### config.mk
export PLATFORM = asap7
export DESIGN_NAME = alu_reg
export DESIGN_NICKNAME = d
export VERILOG_FILES = /design/src/rtl/alu_reg_pkg.sv /design/src/rtl/alu_reg_arith.sv /design/src/rtl/alu_reg.sv
export SDC_FILE = /design/constraint.sdc
export NUM_CORES = 1
export LEC_CHECK = 0
export BUFFER_PORTS_ARGS = -buffer_cell BUFx3_ASAP7_75t_R
export CORE_AREA = 0.5 0.5 6 6.2
export CORNER = WC
export CTS_BUF_LIST = BUFx8_ASAP7_75t_R
export DETAILED_ROUTE_END_ITERATION = 10
export DIE_AREA = 0 0 6.5 6.7
export PLACE_DENSITY = 0.74
export SKIP_CTS_REPAIR_TIMING = 1
export SYNTH_ARGS = -nofsm -noshare
export SYNTH_HDL_FRONTEND = slang
export SYNTH_HIERARCHICAL = 1
export SYNTH_MINIMUM_KEEP_SIZE = 0
export SYNTH_SLANG_ARGS = --single-unit
### constraint.sdc
# times in ps, capacitances in fF
create_clock -name clk -period 690 [get_ports clk]
set_input_delay 138 -clock clk [delete_from_list [all_inputs] [get_ports clk]]
set_output_delay 138 -clock clk [all_outputs]
set_load 5 [all_outputs]
### src/rtl/alu_reg_pkg.sv
// Shared opcode constants and helpers for the registered ALU.
// sel[3:2] picks the unit; sel[1:0] picks the sub-operation within it.
package alu_reg_pkg;

  localparam logic [1:0] UNIT_LOGIC = 2'b00;
  localparam logic [1:0] UNIT_ARITH = 2'b01;
  // Shift occupies both 2'b10 and 2'b11; only bit 1 is decoded.
  localparam logic [1:0] UNIT_SHIFT = 2'b10;

  localparam logic [1:0] LOGIC_AND     = 2'b00;
  localparam logic [1:0] LOGIC_AND_ALT = 2'b01;
  localparam logic [1:0] LOGIC_OR      = 2'b10;
  localparam logic [1:0] LOGIC_XOR     = 2'b11;

  localparam logic [1:0] ARITH_ADD = 2'b00;
  localparam logic [1:0] ARITH_SUB = 2'b01;
  localparam logic [1:0] ARITH_INC = 2'b10;
  localparam logic [1:0] ARITH_DEC = 2'b11;

  // Carry-in needed by the shared adder for each arithmetic sub-op.
  function automatic logic arith_cin(input logic [1:0] op);
    return op[1] ^ op[0];
  endfunction

  function automatic logic is_shift_unit(input logic [1:0] unit);
    return unit[1] == UNIT_SHIFT[1];
  endfunction

endpackage

### src/rtl/alu_reg_arith.sv
// Combinational add/sub/inc/dec built on a single adder a + operand + cin.
// For sub and dec the carry is the inverted borrow.
module alu_reg_arith
  import alu_reg_pkg::*;
#(
  parameter int unsigned SIZE = 5
) (
  input  logic [SIZE-1:0] a,
  input  logic [SIZE-1:0] b,
  input  logic [1:0]      op,
  output logic [SIZE-1:0] sum,
  output logic            carry
);

  logic [SIZE-1:0] operand;
  logic            cin;
  logic [SIZE:0]   full;

  always_comb begin
    operand = b;
    unique case (op)
      ARITH_ADD: operand = b;
      ARITH_SUB: operand = ~b;
      ARITH_INC: operand = '0;
      ARITH_DEC: operand = '1;
      default:   operand = b;
    endcase
  end

  assign cin   = arith_cin(op);
  assign full  = {1'b0, a} + {1'b0, operand} + {{SIZE{1'b0}}, cin};
  assign sum   = full[SIZE-1:0];
  assign carry = full[SIZE];

endmodule

### src/rtl/alu_reg.sv
// Registered ALU: logic, arithmetic and arithmetic-shift-right units feeding one output register.
// The carry bit always reflects the adder for sel[1:0], whichever unit drives the result.
module alu_reg
  import alu_reg_pkg::*;
#(
  parameter int unsigned SIZE = 5
) (
  input  logic            clk,
  input  logic            rst_n,
  input  logic            in_valid,
  input  logic [SIZE-1:0] a,
  input  logic [SIZE-1:0] b,
  input  logic [3:0]      sel,
  output logic [SIZE:0]   out,
  output logic            out_valid
);

  logic [SIZE-1:0] arith_sum;
  logic            arith_carry;
  logic [SIZE-1:0] logic_res;
  logic [SIZE-1:0] shift_res;
  logic [SIZE-1:0] result;

  logic [SIZE:0]   out_q;
  logic            valid_q;

  alu_reg_arith #(
    .SIZE(SIZE)
  ) u_arith (
    .a    (a),
    .b    (b),
    .op   (sel[1:0]),
    .sum  (arith_sum),
    .carry(arith_carry)
  );

  always_comb begin
    logic_res = a & b;
    unique case (sel[1:0])
      LOGIC_AND, LOGIC_AND_ALT: logic_res = a & b;
      LOGIC_OR:                 logic_res = a | b;
      LOGIC_XOR:                logic_res = a ^ b;
      default:                  logic_res = a & b;
    endcase
  end

  // Sign bit is replicated into the top position.
  assign shift_res = {a[SIZE-1], a[SIZE-1:1]};

  always_comb begin
    result = logic_res;
    if (is_shift_unit(sel[3:2])) begin
      result = shift_res;
    end else if (sel[3:2] == UNIT_ARITH) begin
      result = arith_sum;
    end else begin
      result = logic_res;
    end
  end

  always_ff @(posedge clk) begin
    if (!rst_n) begin
      out_q   <= '0;
      valid_q <= 1'b0;
    end else begin
      valid_q <= in_valid;
      if (in_valid) begin
        out_q <= {arith_carry, result};
      end
    end
  end

  assign out       = out_q;
  assign out_valid = valid_q;

endmodule

; Yosys cells after proc, flatten, opt, wreduce, memory -nomap -nowiden
; Index checks and enable logic that the tools add are counted.
[totals]
out_inout_bits = 7
word_cells = 19
inputBits = 17
reg_bits = 7
[classes]
n_addsub = 2
n_eq_ne = 4
n_bitwise = 5
muxes = 4
n_reduce_logical = 2
[op_table]
columns = cell, n
row1 = 5-bit case mux with 4 select lines, 1
row2 = 5-bit case mux with 3 select lines, 1
row3 = 5-bit 2-to-1 mux, 2
row4 = 5-bit by 5-bit adder with 6-bit output, 1
row5 = 6-bit by 1-bit adder with 6-bit output, 1
row6 = 5-bit AND, 1
row7 = 5-bit inverter, 1
row8 = 5-bit bitwise OR, 1
row9 = 5-bit XOR, 1
row10 = 2-bit by 1-bit equality test with 1-bit output (second input constant), 2
row11 = 2-bit equality test (second input constant), 2
row12 = 2-bit zero test, 1
row13 = 2-bit OR reduction, 1
row14 = 1-bit XOR, 1

; Logic depth before layout (Yosys ltp)
; Gate-level depths: netlist of the first run.
[depth]
ltp_word = 6
mapped_depth = 11
depth_no_buf = 11

; Cells and area by module
; The synthesis of the first run kept the hierarchy.
[by_module_without_submodules]
columns = mod, area_per_inst_um2, seq_area_each_um2, cells_each, instances
row1 = alu_reg, 6.969, 2.041, 62, 1
row2 = alu_reg_arith, 5.540, 0.000, 43, 1

; Least setup slack after synthesis of the first run
; OpenSTA, ideal clock, no wires.
[synth_path]
path_kind = input port to flip-flop
from = in sel[1]
to = reg out_q[4], in the netlist out[4]
slack_ps = 138.4
path_stages = 11
path_buffers = 0
t_arrival_ps = 542.5
required_ps = 680.8
setup_ps = 9.2
path_cell_list = INVx4 -> AND2x2 -> XNOR2x2 -> FAx1 -> FAx1 -> INVx1 -> AO21x1 -> AO31x2 -> XNOR2x2 -> AO21x1 -> OA21x2
[synth_between]
elab_chain_cells = 6
word_cells_on_any_way = 12
cone_classes = 2 x add/sub / 3 x eq/ne / 4 x mux / 1 x bitwise / 2 x reduce/logical
[synth_rtl]
columns = item, line_no
row1 = from (decl), alu_reg.sv:13  ; input logic [3:0] sel,
row2 = 2-bit equality test (tied with other cells), alu_reg_arith.sv:21  ; unique case (op)
row3 = 5-bit case mux with 4 select lines, alu_reg_arith.sv:21
row4 = 5-bit by 5-bit adder with 6-bit output, alu_reg_arith.sv:31  ; assign full = {1'b0, a} + {1'b0, operand} + {{SIZE{1'b0}}, cin};
row5 = 6-bit by 1-bit adder with 6-bit output *, alu_reg_arith.sv:31
row6 = named net arith_sum[4], alu_reg.sv:18  ; logic [SIZE-1:0] arith_sum;
row7 = 5-bit 2-to-1 mux *, alu_reg.sv:54  ; end else if (sel[3:2] == UNIT_ARITH) begin
row8 = 5-bit 2-to-1 mux *, alu_reg.sv:52  ; if (is_shift_unit(sel[3:2])) begin
row9 = to (signal assigned), alu_reg.sv:68  ; out_q <= {arith_carry, result};
row10 = to (decl), alu_reg.sv:24  ; logic [SIZE:0] out_q;
; The timed path passes the listed nets; every way through them passes the cells marked *.
; A chain may end at the register's enable or synchronous reset.

; Final worst setup path of the first run
; Ends and elaborated chain as after synthesis.

==> results of run 1 <==
==> final timing paths <==
| path | start | end | slack, ps |
|---|---|---|---|
| hold reg to reg | out[4]$_SDFFE_PN0P_ | out[4]$_SDFFE_PN0P_ | 124 |
| hold / removal | rst_n | out[0]$_SDFFE_PN0P_ | 115 |
| setup / recovery | sel[1] | out[4]$_SDFFE_PN0P_ | 137 |
| setup reg to reg | out[1]$_SDFFE_PN0P_ | out[1]$_SDFFE_PN0P_ | 516 |
==> sequential cells by signal (all words and copies together), names as in the netlist <==
| signal | flops |
|---|---|
| out_valid | 1 |
| out | 6 |
==> metal layers <==
| layer | up-vias | global-route usage | part of all wire |
|---|---|---|---|
| M1 | 403 | - | - |
| M2 | 497 | 0.133 | 0.39 |
| M3 | 48 | 0.143 | 0.51 |
| M4 | 19 | 0.0156 | 0.068 |
| M5 | 0 | 0.0206 | 0.029 |
| M6 | 0 | 0 | 0 |
| M7 | - | 0 | 0 |
==> cell type report <==
cell class,instances,area [µm²],share of cell area
Sequential cell,7,2.04,0.128
Timing Repair Buffer,23,2.01,0.126
Clock buffer,3,0.525,0.0330
Inverter,15,0.700,0.0440
Tap cell,40,1.17,0.0733
Multi-Input combinational cell,81,9.43,0.592
Clock inverter,1,0.0437,0.00275
==> cell usage in the layout, fill, tap and decap left out <==
cell      synthesis  routed
BUFx3             0      23
INVx1            14      15
OA21x2           15      15
AO21x1           12      12
NAND2x1          10      10
OA211x2           7       7
DFFHQNx1          7       7
XNOR2x2           6       6
AND2x2            5       5
XOR2x2            4       4
NOR2x1            3       3
BUFx8             0       3
OR2x2             3       3
AO22x1            3       3
NAND2x2           2       2
XNOR2x1           2       2
FAx1              2       2
AO221x1           1       1
AO221x2           1       1
AND3x1            1       1
INVx4             1       1
AO31x2            1       1
OAI22x1           1       1
OA221x2           1       1
OA22x2            1       1
==> critical path, delay by kind of cell <==
kind / cells / cell delay [ps]
buffers and inverters: 3 / 85
XOR/XNOR: 2 / 106
adder cells (fa/ha/maj): 2 / 114
AO/OA/AOI/OAI: 4 / 128
AND/OR/NAND/NOR: 1 / 33
==> power by group through the flow <==
stage | Clock, W | Combinational (W) | Sequential, W
3_5_place_dp | 0 | 0.0000212 | 0.0000109
3_3_place_gp | 0 | 0.0000211 | 0.0000109
4_1_cts | 0.0000155 | 0.0000213 | 0.0000107
6_report | 0.0000154 | 0.0000212 | 0.0000107
2_1_floorplan | 0 | 0.0000162 | 0.0000109
5_1_grt | 0.0000159 | 0.0000222 | 0.0000107
==> metrics by stage <==
stage          utilization  total power (W)  cell area [µm²]  std cells  hold WS (ps)
6_report             0.541        0.0000472             15.9        170           115
5_1_grt              0.541        0.0000489             15.9        170           115
4_1_cts              0.541        0.0000475             15.9        170           115
3_5_place_dp         0.521        0.0000322             15.4        166           123
3_3_place_gp         0.521        0.0000321             15.4        166           123
2_1_floorplan            -        0.0000271             12.5        105           143
==> logic make-up after synthesis <==
family	count (synthesis)
AOI/OAI and AO/OA	43
buffers and inverters	17
and+or+nand+nor	24
DFF	7
xor gates and xnor gates	12
adders and majority gates	2
==> run summary, run 1 <==
Count of final setup violators -> 0
Slowest cell on crit path -> FAx1
Via-per-instance ratio -> 5.69
Port Buf Inserts -> 23
Root Buffer -> BUFx8
Leak -> 174 nW
Starting DRT DRC Count -> 22
Clock network power share -> 0.325
Unique masters post-synth -> 25
Routed Antenna Nets -> 0
Slew headroom -> 0.675
Reg clk slew, reported paths -> 15 ps
Top post-synthesis cells by area -> DFFHQNx1, OA21x2, AO21x1
FP Rows -> 20
Final HPWL DP -> 180 µm
CP startpoint kind -> input port
Synth top cells by count -> OA21x2, INVx1, AO21x1, NAND2x1
Worst r2r path cells -> 3
Sequential share of the synthesized area -> 0.163
Clock tree buffer depth -> 2
Final WS setup -> 137 ps
Final setup skew -> 0 ps
Die Y -> 6.70 µm
Sequential power share -> 0.227
WL per Instance -> 1.22 µm
WHS Path Cells -> 2
Worst EP arrival -> 606 ps
CTS tree -> built
Area fraction of the dominant cell type after synthesis -> 0.163
Post-synthesis register bit count -> 7
Xor/xnor share of the synthesized area -> 0.156
M4 wire length -> 14 µm
Mapped Area -> 12.5 µm²
Clock latency on the worst-skew pair -> 58 ps
PwrDens -> 2970 nW/µm²
CP endpoint kind -> flop
GPL Wtd Cong -> 0.469
# Max-Cap Violations -> 0
Main combinational cell family by area after synthesis -> compound AO/OA/AOI/OAI gates
Worst hold path type -> in -> reg
RSZ-0062 raised after global routing -> no
GRT Util Overall -> 0.0644
CTS sink count -> 7
Final hold viol count -> 0
Core area -> 29.5 µm²
Crit path kind -> in -> reg
Switch Pwr -> 0.0000134 W
M2 Wirelength -> 80 µm
Synth Warn # -> 33
Die area -> 43.6 µm²
First-pass GRT wire length -> 357 µm
Filler Cell Count -> 152
Die width -> 6.50 µm
Final min period -> 553 ps
Max Freq -> 1.81 GHz
Ys flop type -> DFFHQNx1
Combinational Power Share -> 0.448
Switch share -> 0.284
Outcome -> completed
Largest net degree at the start of global routing -> 10
Crit path largest cell delay -> 57 ps
Ports -> 24
Syn Nets -> 124
Async S/R FF share, synth -> 0
Critical path, cell by cell -> BUFx3, INVx4, AND2x2, XNOR2x2, FAx1, FAx1, INVx1, AO21x1, AO31x2, XNOR2x2, AO21x1, OA21x2
Routed wl M3 -> 106 µm
Worst slew pin tran -> 104 ps
Starting Density -> 0.425
Fin Setup TNS -> 0 ps
Worst EP required -> 743 ps
Slew Limit Fails -> 0
Place WS -> 73.6 ps
# diodes -> 0
Drt total wl -> 207 µm
Count leader, synth -> OA21x2
Ratio of cells with drive above 1 in the final layout -> 0.562
Vias in the first global route -> 941
GRT Residual Overflow -> 0
Area grow syn2layout -> 27.3%
H-tree lvl count -> 1
Synth area leader -> DFFHQNx1
Vias -> 967
Compound-Gate Fraction of Synth Area -> 0.388
Residual DRC -> 0
VDD IR-drop max -> 1760 µV
Crit-path max FO -> 9
Nets -> 150
Post-synthesis simple-gate area fraction -> 0.177
CTS Buf Count -> 3
Mean Syn Cell Area -> 0.119 µm²
Adder-Cell Fraction of Synth Area -> 0.0326
First-pass iteration count of the detailed router -> 3
Fin crit share -> 0.801
Int Power -> 0.0000336 W
Syn Inst Count -> 105
Note: power is estimated with default switching activity, not from simulation.
==> run 2, diff against run 1 <==
--- a/config.mk
+++ b/config.mk
@@ -11,7 +11,7 @@
 export CTS_BUF_LIST = BUFx8_ASAP7_75t_R
 export DETAILED_ROUTE_END_ITERATION = 10
 export DIE_AREA = 0 0 6.5 6.7
-export PLACE_DENSITY = 0.74
+export PLACE_DENSITY = 0.77
 export SKIP_CTS_REPAIR_TIMING = 1
 export SYNTH_ARGS = -nofsm -noshare
 export SYNTH_HDL_FRONTEND = slang
==> constraint.sdc (replaced) <==
# times in ps, capacitances in fF
create_clock -name clk -period 487 [get_ports clk]
set_input_delay 97.4 -clock clk [delete_from_list [all_inputs] [get_ports clk]]
set_output_delay 97.4 -clock clk [all_outputs]
set_load 5 [all_outputs]
==> run summary, run 2 (synthesis gave the netlist of run 1 again) <==
Root Buffer -> BUFx8
Die area -> 43.6 µm²
GRT Residual Overflow -> 0
Final setup skew -> 0 ps
Final WS setup -> 9.36 ps
CP startpoint kind -> input port
GRT Util Overall -> 0.0714
Starting DRT DRC Count -> 9
Largest net degree at the start of global routing -> 10
Drt total wl -> 226 µm
Max Freq -> 2.09 GHz
Port Buf Inserts -> 23
Final hold viol count -> 0
First-pass iteration count of the detailed router -> 3
Place WS -> -78.9 ps
H-tree lvl count -> 1
Count of final setup violators -> 0
Worst hold path type -> in -> reg
WL per Instance -> 1.28 µm
# Max-Cap Violations -> 0
First-pass GRT wire length -> 393 µm
Vias -> 1,007
Crit path kind -> in -> reg
Final min period -> 478 ps
M2 Wirelength -> 85 µm
Placed cell area -> 16.2 µm²
Max reg flops -> 6
GPL Wtd Cong -> 0.471
Fin crit share -> 0.981
Ratio of cells with drive above 1 in the final layout -> 0.584
Final HPWL DP -> 191 µm
# diodes -> 0
Worst slew pin tran -> 94.9 ps
Reg clk slew, reported paths -> 15 ps
Commonest non-fill, non-tap cells in the layout -> BUFx3, INVx1, OA21x2, AO21x1, NAND2x1
Routed wl M3 -> 119 µm
VDD IR-drop max -> 2400 µV
CTS tree -> built
Routed Antenna Nets -> 0
Clock tree buffer depth -> 2
Residual DRC -> 0
CTS sink count -> 7
CTS Buf Count -> 3
Via-per-instance ratio -> 5.69
Worst EP arrival -> 531 ps
Nets -> 157
Vias in the first global route -> 998
R2R Path Start -> out[4]$_SDFFE_PN0P_
Cell area after layout -> 17.0 µm²
Critical Path Start -> sel[1]
Storage cell area -> 2.04 µm²
Worst EP required -> 540 ps
Filler Cell Count -> 177
CP endpoint kind -> flop
Core area -> 29.5 µm²
Die Y -> 6.70 µm
Multi-input logic area -> 9.49 µm²
Most common cell after layout, fill and taps aside -> BUFx3
Die width -> 6.50 µm
Ports -> 24
Leak -> 191 nW
Crit-path max FO -> 3
Clock latency on the worst-skew pair -> 58 ps
Starting Density -> 0.425
Outcome -> completed
Area grow syn2layout -> 36.1%
FP Rows -> 20
M4 wire length -> 15 µm
Source of the worst hold timing path -> rst_n
PwrDens -> 4070 nW/µm²
Slew Limit Fails -> 0
Slew headroom -> 0.703
-- run 2: cell types whose count changed in the layout (fill, tap and decap cells not counted), sizes merged --
cell | previous run | this run
INV | 16 | 15
CKINVDC | 0 | 1
BUF | 26 | 33
-- run 2: path summary, 6_finish.rpt --
kind / endpoint / slack (ps) / cells past startpoint
worst max register to register: out[4]$_SDFFE_PN0P_ / 312 / 3
worst min-delay path: out[0]$_SDFFE_PN0P_ / 75 / 2
worst max-delay path: out[3]$_SDFFE_PN0P_ / 9 / 12
worst min register to register: out[3]$_SDFFE_PN0P_ / 124 / 3
-- run 2: critical path: stages --
cell and delay, ps:
BUFx12f 22, CKINVDCx16 10, AND2x4 25, XNOR2x2 45, FAx1 39, BUFx3 42
OR2x2 38, OA211x2 59, OAI22x1 26, XNOR2x2 59, AO21x1 31, OA21x2 36
-- run 2: area by class of cell --
cell class / instances / share of cell area
clock buffers: 3 / 0.0308
clock inverters: 1 / 0.00257
inverters: 15 / 0.0616
multi-input cells: 81 / 0.557
flip-flops and latches: 7 / 0.120
well taps: 40 / 0.0685
repair buffers: 30 / 0.159
-- run 2: report_power, final --
part	switching (W)	leakage [nW]	internal (W)
combinational	0.0000143	161	0.0000178
sequential	0.000000334	19.8	0.0000148
clock	0.00000542	10.3	0.0000166
-- run 2: routing by layer --
metal	part of all wire	up-vias	GRT usage
M6	0	0	0
M4	0.066	14	0.0165
M2	0.38	526	0.153
M5	0.022	0	0.0216
M7	0	-	0
M3	0.53	51	0.155
M1	-	416	-
-- run 2: per-stage QoR --
stage | utilization | power [W] | hold slack, ps | setup TNS, ps | std cells
finish | 0.578 | 0.0000693 | 74.6 | 0 | 177
CTS | 0.569 | 0.0000691 | 74.5 | -22.4 | 176
detailed placement | 0.550 | 0.0000471 | 124 | -292 | 172
floorplan | - | 0.0000387 | 102 | -21.8 | 105
global placement | 0.550 | 0.0000465 | 123 | -246 | 172
global route | 0.578 | 0.0000718 | 74.8 | -1.60 | 177
